<file path="src/rtl/mem_arbiter.sv">
// Round-robin arbiter sharing one single-port memory between two requesters.
// One access in flight at a time; reads complete after a fixed READ_LATENCY.
module mem_arbiter #(
    parameter int unsigned ADDR_WIDTH   = 6,
    parameter int unsigned DATA_WIDTH   = 16,
    parameter int unsigned READ_LATENCY = 1
) (
    input  logic                  clk,
    input  logic                  rst_n,
    input  logic                  r0_req,
    input  logic                  r0_we,
    input  logic [ADDR_WIDTH-1:0] r0_addr,
    input  logic [DATA_WIDTH-1:0] r0_wdata,
    output logic                  r0_gnt,
    output logic                  r0_rvalid,
    output logic [DATA_WIDTH-1:0] r0_rdata,
    input  logic                  r1_req,
    input  logic                  r1_we,
    input  logic [ADDR_WIDTH-1:0] r1_addr,
    input  logic [DATA_WIDTH-1:0] r1_wdata,
    output logic                  r1_gnt,
    output logic                  r1_rvalid,
    output logic [DATA_WIDTH-1:0] r1_rdata,
    output logic                  mem_we,
    output logic [ADDR_WIDTH-1:0] mem_addr,
    output logic [DATA_WIDTH-1:0] mem_data,
    input  logic [DATA_WIDTH-1:0] mem_q,
    output logic                  busy
);

    localparam int unsigned CNT_W = 3;

    typedef enum logic [1:0] {
        IDLE  = 2'd0,
        ISSUE = 2'd1,
        WAIT  = 2'd2
    } state_t;

    state_t                state, state_n;
    logic                  last_gnt, last_gnt_n;
    logic                  sel, sel_n;
    logic                  cur_we, cur_we_n;
    logic [CNT_W-1:0]      cnt, cnt_n;
    logic                  win;

    logic                  r0_gnt_n, r0_rvalid_n, r1_gnt_n, r1_rvalid_n;
    logic [DATA_WIDTH-1:0] r0_rdata_n, r1_rdata_n;
    logic                  mem_we_n, busy_n;
    logic [ADDR_WIDTH-1:0] mem_addr_n;
    logic [DATA_WIDTH-1:0] mem_data_n;

    // Both requesting: the port that did not win last time goes first.
    assign win = (r0_req && r1_req) ? ~last_gnt : r1_req;

    // Next-state and next-output logic; every output is registered below.
    always_comb begin
        state_n     = state;
        last_gnt_n  = last_gnt;
        sel_n       = sel;
        cur_we_n    = cur_we;
        cnt_n       = cnt;
        r0_gnt_n    = 1'b0;
        r1_gnt_n    = 1'b0;
        r0_rvalid_n = 1'b0;
        r1_rvalid_n = 1'b0;
        r0_rdata_n  = r0_rdata;
        r1_rdata_n  = r1_rdata;
        mem_we_n    = 1'b0;
        mem_addr_n  = mem_addr;
        mem_data_n  = mem_data;

        unique case (state)
            IDLE: begin
                if (r0_req || r1_req) begin
                    sel_n      = win;
                    last_gnt_n = win;
                    cur_we_n   = win ? r1_we : r0_we;
                    mem_we_n   = win ? r1_we : r0_we;
                    mem_addr_n = win ? r1_addr : r0_addr;
                    mem_data_n = win ? r1_wdata : r0_wdata;
                    r0_gnt_n   = ~win;
                    r1_gnt_n   = win;
                    state_n    = ISSUE;
                end
            end
            ISSUE: begin
                if (cur_we) begin
                    state_n = IDLE;
                end else begin
                    cnt_n   = CNT_W'(READ_LATENCY - 1);
                    state_n = WAIT;
                end
            end
            WAIT: begin
                if (cnt == '0) begin
                    if (sel) begin
                        r1_rdata_n  = mem_q;
                        r1_rvalid_n = 1'b1;
                    end else begin
                        r0_rdata_n  = mem_q;
                        r0_rvalid_n = 1'b1;
                    end
                    state_n = IDLE;
                end else begin
                    cnt_n = cnt - CNT_W'(1);
                end
            end
            default: state_n = IDLE;
        endcase

        busy_n = (state_n != IDLE);
    end

    always_ff @(posedge clk or negedge rst_n) begin
        if (!rst_n) begin
            state     <= IDLE;
            last_gnt  <= 1'b1;
            sel       <= 1'b0;
            cur_we    <= 1'b0;
            cnt       <= '0;
            r0_gnt    <= 1'b0;
            r1_gnt    <= 1'b0;
            r0_rvalid <= 1'b0;
            r1_rvalid <= 1'b0;
            r0_rdata  <= '0;
            r1_rdata  <= '0;
            mem_we    <= 1'b0;
            mem_addr  <= '0;
            mem_data  <= '0;
            busy      <= 1'b0;
        end else begin
            state     <= state_n;
            last_gnt  <= last_gnt_n;
            sel       <= sel_n;
            cur_we    <= cur_we_n;
            cnt       <= cnt_n;
            r0_gnt    <= r0_gnt_n;
            r1_gnt    <= r1_gnt_n;
            r0_rvalid <= r0_rvalid_n;
            r1_rvalid <= r1_rvalid_n;
            r0_rdata  <= r0_rdata_n;
            r1_rdata  <= r1_rdata_n;
            mem_we    <= mem_we_n;
            mem_addr  <= mem_addr_n;
            mem_data  <= mem_data_n;
            busy      <= busy_n;
        end
    end

endmodule
</file>
<file path="config.mk">
export PLATFORM = ihp-sg13g2
export DESIGN_NAME = mem_arbiter
export DESIGN_NICKNAME = d
export VERILOG_FILES = /design/src/rtl/mem_arbiter.sv
export SDC_FILE = /design/constraint.sdc
export NUM_CORES = 1
export LEC_CHECK = 0
export ABC_CLOCK_PERIOD_IN_PS = 1100
export CORE_MARGIN = 20
export CORE_UTILIZATION = 54
export DETAILED_ROUTE_END_ITERATION = 16
export DONT_BUFFER_PORTS = 1
export GPL_TIMING_DRIVEN = 0
export PLACE_DENSITY = 0.76
export SETUP_SLACK_MARGIN = 0.05
export SLEW_MARGIN = 30
export SYNTH_ARGS = -nofsm -noshare
export SYNTH_HDL_FRONTEND = slang
export SYNTH_SLANG_ARGS = --single-unit
</file>
<file path="constraint.sdc">
create_clock -name clk -period 1.1 [get_ports clk]
set_input_delay 0 -clock clk [delete_from_list [all_inputs] [get_ports clk]]
set_output_delay 0 -clock clk [all_outputs]
set_load 0.1 [all_outputs]
</file>
==> metrics.md, run 1 <==
| Metric | Value |
|---|---|
| Tcrit/Tclk final | 0.936 |
| Grt Metal3 use | 0.136 |
| Row count | 25 |
| DR vias | approximately 2100 |
| Worst slew pin tran | 0.468 ns |
| RSZ-0062 raised after global routing | true |
| PwrDens | 1870 nW/um^2 |
| Reg2Reg Setup Slack | 0.07 ns |
| Hold Slack | -0.229 ns |
| Synth top area share | 0.651 |
| Synth warnings | 1 |
| Leakage | 218 nW |
| Antenna-violating nets left | 0 |
| Initial Util | 0.558 |
| Synthesized area per cell | between 20 and 25 um^2 |
| Slowest-stage cell, CP | dfrbpq_1 |
| Area after DPL | 5180 um^2 |
| Final Hold Fails | 70 |
| Synthesized netlist cell count | 234 |
| Vias/cell | 6.22 |
| Final net count | approximately 400 |
| Die ar. | approximately 19000 um^2 |
| Failing checks | negative hold slack, max-fanout violations |
| Max-slew violation count | 0 |
| CTS clk-pin slew, worst paths | about 0.03 ns |
| Grt Metal2 use | 0.235 |
| Leading area contributor after synthesis | dfrbpq_1 |
| Metal3 wire len | 5360 um |
| Core Region | 9160 um^2 |
| Clock Tree Root | buf_4 |
| Drt first-iter violations | 143 |
| Data arrival, critical path | roughly 1.2 ns |
| DRC | 0 |
| Most crowded layer after global routing | Metal2 |
| # fillers | 325 |
| Commonest cells post-synth | 68 x dfrbpq_1, 26 x inv_1, 25 x mux2_1, 22 x a22oi_1, 20 x nand2_1 |
| Max-fanout violation count | 1 |
| CP startpoint kind | register |
| Routed wire per std cell | between 30 and 40 um |
| Total power | 12.8 mW |
| Final Util | 0.750 |
| Sum Neg Setup Slack | 0 ns |
| Global-route wire length before repair | between 15000 and 20000 um |
| Vias in the first global route | 2249 |
| Count of different cell masters after synthesis | 26 |
| Final GP Congestion | 0.593 |
| Clock latency on the worst-skew pair | 0.33 ns |
| Well Taps | 0 |
| # setup viols final | 0 |
| Largest net degree at the start of global routing | 69 |
| Fraction of final layout cells sized beyond drive strength 1 | 0.165 |
| HP Class | primary input to async pin |
| CTS max path bufs | 2 |
| Metal4 GRT Util | 0.00296 |
| Maximum Capacitance Violations | 0 |
| Hold-fix buffers at CTS | 66 |
| CP Data Required Time | 1.30 ns |
| R2R depth | 7 |
| Total congestion overflow | 0 |
| Die width | 137 um |
| ANT cells | 0 |
| Clock tree sinks | 68 |
| Global-route usage over all layers | 0.0903 |
| Launch point of the worst reg-to-reg path | last_gnt$_DFFE_PN1P_ |
| DRT Wirelength | 12300 um |
| Crit path time final | approximately 1 ns |
| Leading post-synthesis cells by cell area | dfrbpq_1 65%, mux2_1 8.9%, a22oi_1 4.7%, a21oi_1 3.0%, nand2_1 2.8% |
| Most frequent cell after synthesis | dfrbpq_1 |
| Area delta synth->final | 34.3% |
| Register area share after synthesis | 0.651 |
| Final Cell Area | 6870 um^2 |
| Max incr delay on CP | 0.20 ns |
| RR Endpoint | mem_addr[3]$_DFFE_PN0P_ |
| Post-Syn Nets | 300 |
| Drt first pass iters | 4 |
| Metal4 Routed Length | 338 um |
| CP Capture Type | register |
| PortBufs | 0 |
| CP cell instances | nand2b_2, and2_1, buf_4, buf_2, buf_8, a21oi_1, a22oi_1 |
| Synthesized area | approximately 5100 um^2 |
| Crit Path Category | register to register |
| Critical Path Fanout Max | 8 |
| Rel. slew slack | 0.813 |
| Post-DP HPWL | 7600 um |
| Synth Register Bits | 68 |
| Max Fclk | 971 MHz |
| CTS tree | built |
| Run status | finished, violations left |
| DRT Metal2 WL | 6600 um |
| VDD IR-drop max | 10700 uV |
| Die H | around 140 um |
| Antenna violations before repair | 0 |
| H-tree depth | 4 |
| Num ports | around 130 |
| Worst-case clock skew | about 0.0053 ns |
| Dominant synthesized flop cell | dfrbpq_1 |
| TritonCTS Buffers | 17 |
## cell usage in the layout, fill, tap and decap left out, types with 2 or more instances in the layout
master	n
buf_8	22
a21o_1	3
o21ai_1	10
mux2_1	25
nand2_2	3
and2_1	2
buf_4	6
mux2_2	7
dfrbpq_1	63
inv_1	38
dlygate4sd3_1	64
a21oi_1	17
nor2_2	2
nand2b_1	4
nor2_1	2
nand2_1	20
buf_2	8
and3_1	3
a22oi_1	22
dfrbpq_2	5
buf_1	11
## per-layer routing
metal / part of all wire / vias up
Metal5: 0 / -
Metal4: 0.027 / 0
Metal3: 0.44 / 66
Metal2: 0.54 / 1016
Metal1: - / 1065
## cell type report
type,instances,area (um^2),share of cell area
multi-input cells,128,1520,0.221
clock inverters,12,65.3,0.00951
plain buffers,12,151,0.0219
repair buffers,82,1260,0.184
inverters,26,142,0.0206
flip-flops and latches,68,3340,0.486
clock buffers,17,392,0.0571
## kinds of logic (layout without fill, tap and decap cells)
logic type / after synthesis / count (layout) / share of synthesized area
multiplexers: 32 / 32 / 0.116
flip-flops: 68 / 68 / 0.651
AND/OR/NAND/NOR: 44 / 44 / 0.0770
AO/OA/AOI/OAI: 52 / 52 / 0.102
buffers and inverters: 38 / 149 / 0.0539
## critical path, delay by kind of cell (launching register included)
kind	cells	cell delay, ns
compound gates	2	0.18
buf+inv	3	0.31
flops	1	0.20
simple gates	2	0.20
## timing repair
action	in CTS	in global routing
hold endpoints to repair	128	70
endpoints found under the setup margin	35	42
setup buffers	3	6
gates resized for setup	17	13
pin swaps	3	4
## through the flow
step | worst slack, ns | cells
finish | 0.0703 | 345
CTS | 0.0177 | 341
detailed placement | -0.281 | 243
floorplan | 0.112 | 234
global placement | -0.0140 | 234
global route | 0.0227 | 345
## registers in the layout (all words and copies together) (netlist names)
name       cells
busy           1
cnt            3
cur_we         1
last_gnt       1
mem_addr       6
mem_data      16
mem_we         1
r0_gnt         1
r0_rdata      16
r0_rvalid      1
r1_gnt         1
r1_rdata      16
r1_rvalid      1
sel            1
state          2
## worst max path at each step
stage / startpoint / end / slack [ns] / cells after the start
2_1_floorplan: state[1]$_DFF_PN0_ / r0_rdata[10]$_DFFE_PN0P_ / 0.11 / 5
3_3_place_gp: state[1]$_DFF_PN0_ / r0_rdata[12]$_DFFE_PN0P_ / -0.01 / 5
3_5_place_dp: state[1]$_DFF_PN0_ / r0_rdata[10]$_DFFE_PN0P_ / -0.28 / 6
4_1_cts: state[1]$_DFF_PN0_ / r0_rdata[14]$_DFFE_PN0P_ / 0.02 / 5
5_1_grt: last_gnt$_DFFE_PN1P_ / mem_data[11]$_DFFE_PN0P_ / 0.02 / 7
6_report: last_gnt$_DFFE_PN1P_ / mem_addr[3]$_DFFE_PN0P_ / 0.07 / 7
## report_power, final
group	internal, mW	switching, mW
registers	4.95	4.12
logic	1.13	0.816
clock network	1.13	0.700
total	7.20	5.64
(Power assumes the default switching activity.)
==> run 2: changes to the inputs <==
Settings changed: CORE_MARGIN 20 to 17.
==> run 2 against run 1 <==
The flow still finishes with violations (negative hold slack, max-fanout violations). Setup slack better by 0.015 ns. Global-route usage grew 0.42 points. Wire length shrank 3.1%. First-iteration DRC count is 26% higher. Hold slack improved by 0.0015 ns. Sequential share of layout area shrank 0.57 points. Via count increased by 2.0%. Cell area is 1.2% higher. Sequential power about the same. Largest power group unchanged.
==> metrics.md, run 2 (synthesized netlist as in run 1, its figures left out) <==
| Metric | Value |
|---|---|
| Global-route usage over all layers | 0.0944 (+0.00416) |
| Num ports | 126 (unchanged) |
| Final net count | 406 (+1.2%) |
| Clock tree sinks | 68 (unchanged) |
| Hold Slack | -0.227 ns (+0.00153 ns) |
| Antenna violations before repair | 0 (unchanged) |
| Launch point of the worst reg-to-reg path | state[1]$_DFF_PN0_ |
| Crit-path leading delay family | simple AND/OR/NAND/NOR gates |
| Max-fanout violation count | 1 (unchanged) |
| Reg2Reg Setup Slack | 0.09 ns (+0.02 ns) |
| Final Hold Fails | 68 (-2.9%) |
| Clock latency on the worst-skew pair | 0.33 ns (about the same) |
| Tcrit/Tclk final | 0.922 (-0.0139) |
| Crit path time final | 1.01 ns (-0.0153 ns) |
| Worst slew pin tran | 0.464 ns (-0.00413 ns) |
| Fraction of final layout cells sized beyond drive strength 1 | 0.163 (-0.00236) |
| CP Capture Type | register |
| Failing checks | negative hold slack, max-fanout violations |
| Routed wire per std cell | 34.1 um (-4.5%) |
| Vias in the first global route | 2232 (-0.76%) |
| PwrDens | 1840 nW/um^2 (-1.4%) |
| Final GP Congestion | 0.579 (-2.4%) |
| R2R depth | 6 (-1) |
| Max Fclk | 986 MHz (+1.5%) |
| Crit-path most repeated cell | buf_8 |
| H-tree depth | 4 (unchanged) |
| Clock Tree Root | buf_4 |
| Well Taps | 0 (unchanged) |
| Largest net degree at the start of global routing | 69 (unchanged) |
| DRC | 0 (unchanged) |
| Row count | 25 (unchanged) |
| CP startpoint kind | register |
| Crit Path Category | register to register |
| Die H | 131 um (-4.4%) |
| Global-route wire length before repair | 17600 um (-3.6%) |
| Data arrival, critical path | 1.22 ns (about the same) |
| ANT cells | 0 (unchanged) |
| Worst-case clock skew | 0.00339 ns (-0.00187 ns) |
| CTS tree | built |
| Area after DPL | 5180 um^2 (unchanged) |
| Post-DP HPWL | 7250 um (-4.6%) |
| Most crowded layer after global routing | Metal2 |
| VDD IR-drop max | 19400 uV (+81%) |
| CTS max path bufs | 2 (unchanged) |
| Area delta synth->final | 35.9% |
| RR Endpoint | r1_rdata[11]$_DFFE_PN0P_ |
| Max-slew violation count | 0 (unchanged) |
| Maximum Capacitance Violations | 0 (unchanged) |
| CP bufs+invs | 3 (unchanged) |
| Drt first-iter violations | 180 (+26%) |
| Pre-CTS WS | -0.269 ns (+0.0114 ns) |
| Initial Util | 0.558 (unchanged) |
| Antenna-violating nets left | 0 (unchanged) |
| # fillers | 332 (+2.2%) |
| TritonCTS Buffers | 17 (unchanged) |
| Run status | finished, violations left |
| Slowest-stage cell, CP | dfrbpq_2 |
| Max incr delay on CP | 0.21 ns (about the same) |
| Critical Path Fanout Max | 8 (unchanged) |
| Die width | 131 um (-4.4%) |
| Grt Metal3 use | 0.144 (+0.00780) |
| Final Cell Area | 6950 um^2 (+1.2%) |
| Total congestion overflow | 0 (unchanged) |
| Rel. slew slack | 0.815 (+0.00165) |
| Most frequent cells in the layout | 66 x dlygate4sd3_1, 62 x dfrbpq_1, 38 x inv_1, 25 x mux2_1 |
| Vias/cell | 6.25 (+0.50%) |
| Drt first pass iters | 4 (unchanged) |
| RSZ-0062 raised after global routing | false |
| CP Data Required Time | 1.31 ns (about the same) |
| PortBufs | 0 (unchanged) |
| Core Region | 9160 um^2 (unchanged) |
| Metal4 GRT Util | 0.00735 (+0.00440) |
| Setup slack after layout | 0.0856 ns (+0.0153 ns) |
| Leakage | 212 nW (-2.8%) |
| DRT Wirelength | 11900 um (-3.1%) |
| DR vias | 2189 (+2.0%) |
| CTS clk-pin slew, worst paths | 0.03 ns (about the same) |
| HP Class | primary input to async pin |
| CP cell instances | nor2b_2, and3_1, buf_8, buf_8, buf_8, mux2_1 |
| # setup viols final | 0 (unchanged) |
| Top Registers | mem_data x16, r0_rdata x16, r1_rdata x16 |
| Die ar. | 17300 um^2 (-8.5%) |
| Leading cell type in the layout, fill and taps excluded | dlygate4sd3_1 |
| Grt Metal2 use | 0.240 (+0.00446) |
[run 2: worst max path at each step]
| stage | from | endpoint | depth (start not counted) |
|---|---|---|---|
| floorplan | state[1]$_DFF_PN0_ | r0_rdata[10]$_DFFE_PN0P_ | 5 |
| global route | state[1]$_DFF_PN0_ | r1_rdata[7]$_DFFE_PN0P_ | 6 |
| detailed placement | cnt[0]$_DFFE_PN0P_ | r0_rdata[13]$_DFFE_PN0P_ | 6 |
| CTS | cnt[2]$_DFFE_PN0P_ | r0_rdata[14]$_DFFE_PN0P_ | 6 |
| global placement | state[1]$_DFF_PN0_ | r0_rdata[8]$_DFFE_PN0P_ | 5 |
| finish | state[1]$_DFF_PN0_ | r1_rdata[11]$_DFFE_PN0P_ | 6 |
[run 2: what timing repair did]
action                                  in CTS  in global routing
pin swaps                                    3                  4
endpoints found under the setup margin      35                 37
hold buffers                                66                  2
hold endpoints to repair                   127                 71
setup buffers                                4                  8
resized for setup                           22                 11
[run 2: per-layer routing]
layer / up-vias / wire (um)
Metal1: 1081 / -
Metal2: 1017 / 6120
Metal3: 89 / 5070
Metal4: 2 / 716
Metal5: - / 15
[run 2: final cells by class]
class,instances,area [um^2],share of cell area
Multi-Input combinational cell,128,1520,0.218
Clock buffer,17,392,0.0564
Clock inverter,12,65.3,0.00939
Inverter,26,142,0.0203
Timing Repair Buffer,87,1340,0.192
Buffer,12,158,0.0227
Sequential cell,68,3340,0.481
[run 2: where the power goes]
part / internal (mW) / total, mW / switching, mW
Combinational: 1.14 / 1.94 / 0.794
Clock: 1.13 / 1.82 / 0.692
Sequential: 4.95 / 9.06 / 4.11
[run 2: through the flow]
stage | power [mW] | setup TNS (ns) | utilization | cells
after floorplan | 10.1 | 0 | - | 234
after global placement | 10.5 | -0.118 | 0.558 | 234
after detailed placement | 10.6 | -3.89 | 0.566 | 243
after CTS | 12.7 | 0 | 0.745 | 342
after global routing | 13.3 | 0 | 0.759 | 350
final | 12.8 | 0 | 0.759 | 350
[run 2: worst register-to-register path, delay by kind of cell, from the launching register on]
kind	cells	stage delay, ns
buf+inv	3	0.25
flops	1	0.21
mux	1	0.16
simple gates	2	0.27
==> run 3: changes to the inputs <==
Settings changed: MAX_ROUTING_LAYER set to Metal4.
==> run 3 against run 2 <==
Combinational power is essentially flat. Cell area up 0.55%. The flow still finishes with violations (negative hold slack, max-fanout violations). Core utilization is 0.42 points higher. Count of clock-buffer cells in the layout unchanged. First-iteration DRC count down 1.1%. Sequential power hardly changed. Clock skew hardly changed. Highest routed layer is now Metal4. Total power rose by 0.28%. Hold slack got worse by 0.00097 ns.
==> metrics.md, run 3 (synthesized netlist as in run 1, its figures left out) <==
| Metric | Value |
|---|---|
| Run status | finished, violations left |
| Register area | 3340 um^2 (unchanged) |
| Die width | 131 um (unchanged) |
| Most frequent cells in the layout | 65 x dlygate4sd3_1, 62 x dfrbpq_1, 38 x inv_1, 25 x mux2_1 |
| Die ar. | 17300 um^2 (unchanged) |
| Final Hold Fails | 68 (unchanged) |
| PwrDens | 1840 nW/um^2 (-0.27%) |
| Sw Share | 0.437 (about the same) |
| Hold Slack | -0.228 ns (-0.000972 ns) |
| Num ports | 126 (unchanged) |
| Clock Tree Root | buf_4 |
| VDD IR-drop max | 19400 uV (about the same) |
| Row count | 25 (unchanged) |
| CTS tree | built |
| Initial Util | 0.558 (unchanged) |
| PortBufs | 0 (unchanged) |
| Vias in the first global route | 2259 (+1.2%) |
| Max-slew violation count | 0 (unchanged) |
| Clock tree sinks | 68 (unchanged) |
| Leakage | 210 nW (-0.68%) |
| Total congestion overflow | 0 (unchanged) |
| DRT Wirelength | 11900 um (about the same) |
| DRC | 0 (unchanged) |
| Final Util | 0.763 (+0.00416) |
| Well Taps | 0 (unchanged) |
| Tcrit/Tclk final | 0.907 (-0.0148) |
| CTS max path bufs | 2 (unchanged) |
| Die H | 131 um (unchanged) |
| Sum Neg Setup Slack | 0 ns (unchanged) |
| Core Region | 9160 um^2 (unchanged) |
| Global-route wire length before repair | 17700 um (+0.53%) |
| Worst-case clock skew | 0.00312 ns (-0.000270 ns) |
| CTS clk-pin slew, worst paths | 0.03 ns (about the same) |
| Sequential Power Share | 0.705 (-0.002) |
| Clock latency on the worst-skew pair | 0.33 ns (about the same) |
| Global-route usage over all layers | 0.132 (+0.0373) |
| Finished Layout Cells | 355 (+1.4%) |
| Critical Path Source | cnt[0]$_DFFE_PN0P_ |
| Comb pwr share | 0.153 (+0.002) |
| Routed wire per std cell | 33.6 um (-1.3%) |
| CP Capture Type | register |
| TritonCTS Buffers | 17 (unchanged) |
| Area occupied by multi-input gates | 1520 um^2 (+0.36%) |
| RSZ-0062 raised after global routing | false |
| DR vias | 2176 (-0.59%) |
| Top Registers | mem_data x16, r0_rdata x16, r1_rdata x16 |
| Area delta synth->final | 36.7% |
| Max-fanout violation count | 1 (unchanged) |
| Crit Path Category | register to register |
| Placed cell count | 243 (unchanged) |
| Fraction of final layout cells sized beyond drive strength 1 | 0.163 (+0.000523) |
| Clock power frac | 0.142 (about the same) |
| Antenna-violating nets left | 0 (unchanged) |
| Internal Power | 7.24 mW (+0.28%) |
| Antenna violations before repair | 0 (unchanged) |
| ANT cells | 0 (unchanged) |
| Max Fclk | 1000 MHz (+1.6%) |
| H-tree depth | 4 (unchanged) |
| Final GP Congestion | 0.731 (+26%) |
| Launch point of the worst reg-to-reg path | cnt[0]$_DFFE_PN0P_ |
| # fillers | 329 (-0.90%) |
| CP startpoint kind | register |
| NetSw | 5.61 mW (+0.27%) |
| Data arrival, critical path | 1.20 ns (-0.02 ns) |
| Worst slew pin tran | 0.463 ns (-0.000975 ns) |
| # setup viols final | 0 (unchanged) |
| Vias/cell | 6.13 (-2.0%) |
| Rel. slew slack | 0.815 (about the same) |
| Drt first pass iters | 4 (unchanged) |
| Drt first-iter violations | 178 (-1.1%) |
| Crit path time final | 0.998 ns (-0.0163 ns) |
| Critical Path Fanout Max | 8 (unchanged) |
| Failing checks | negative hold slack, max-fanout violations |
| Final net count | 411 (+1.2%) |
| Post-DP HPWL | 7250 um (unchanged) |
| Leading cell type in the layout, fill and taps excluded | dlygate4sd3_1 |
| CP Data Required Time | 1.31 ns (about the same) |
| HP Class | primary input to async pin |
| Maximum Capacitance Violations | 0 (unchanged) |
| Largest net degree at the start of global routing | 69 (unchanged) |
==> run 3: worst max-delay path, stage by stage, from the launching register on <==
cell,delay (ns)
dfrbpq_2,0.20
nor3_2,0.11
buf_1,0.10
nand2_2,0.05
nor2_2,0.08
buf_8,0.10
buf_16,0.07
mux2_1,0.16
==> run 3: through the flow <==
step                setup WS (ns)  power (mW)  instance area [um^2]
global placement          -0.0195        10.5                  5120
detailed placement         -0.269        10.6                  5180
CTS                        0.0566        12.7                  6830
floorplan                   0.112        10.1                  5120
global route               0.0566        13.3                  6990
finish                      0.102        12.9                  6990
==> run 3: cell type report <==
class                      count  share of cell area
buffer                        12              0.0218
inverter                      26              0.0202
multi-input combinational    128               0.218
clock inverter                12             0.00934
clock buffer                  17              0.0560
timing repair buffer          92               0.197
sequential                    68               0.478
==> run 3: what timing repair did <==
item,4_1_cts,5_1_grt
setup endpoints to repair,35,38
pin swaps,3,4
setup buffers,4,14
gates resized for setup,22,13
hold buffers,66,1
endpoints found under the hold margin,127,70
==> run 3: worst paths after layout <==
path / slack [ns] / cells past startpoint / endpoint
setup / recovery: 0.10 / 7 / r0_rdata[7]$_DFFE_PN0P_
hold / removal: -0.23 / 0 / mem_addr[5]$_DFFE_PN0P_
setup reg to reg: 0.10 / 7 / r0_rdata[7]$_DFFE_PN0P_
hold reg to reg: 0.31 / 1 / cnt[2]$_DFFE_PN0P_
max in group asynchronous: 1.27 / 0 / r0_rdata[4]$_DFFE_PN0P_
min in group clk: 0.02 / 4 / state[0]$_DFF_PN0_
==> run 3: layer usage <==
layer | up-vias | track usage | wire length [um]
Metal3 | 67 | 0.144 | 5180
Metal2 | 1019 | 0.241 | 6280
Metal4 | 0 | 0.00599 | 477
Metal5 | - | - | 0
Metal1 | 1090 | - | -
==> run 3: power groups by stage <==
| stage | combinational, mW | sequential, mW | clock, mW |
|---|---|---|---|
| 3_5_place_dp | 1.53 | 9.10 | 0 |
| 4_1_cts | 1.78 | 9.08 | 1.84 |
| 6_report | 1.97 | 9.06 | 1.82 |
| 5_1_grt | 2.15 | 9.17 | 1.96 |
| 2_1_floorplan | 1.26 | 8.83 | 0 |
| 3_3_place_gp | 1.42 | 9.08 | 0 |
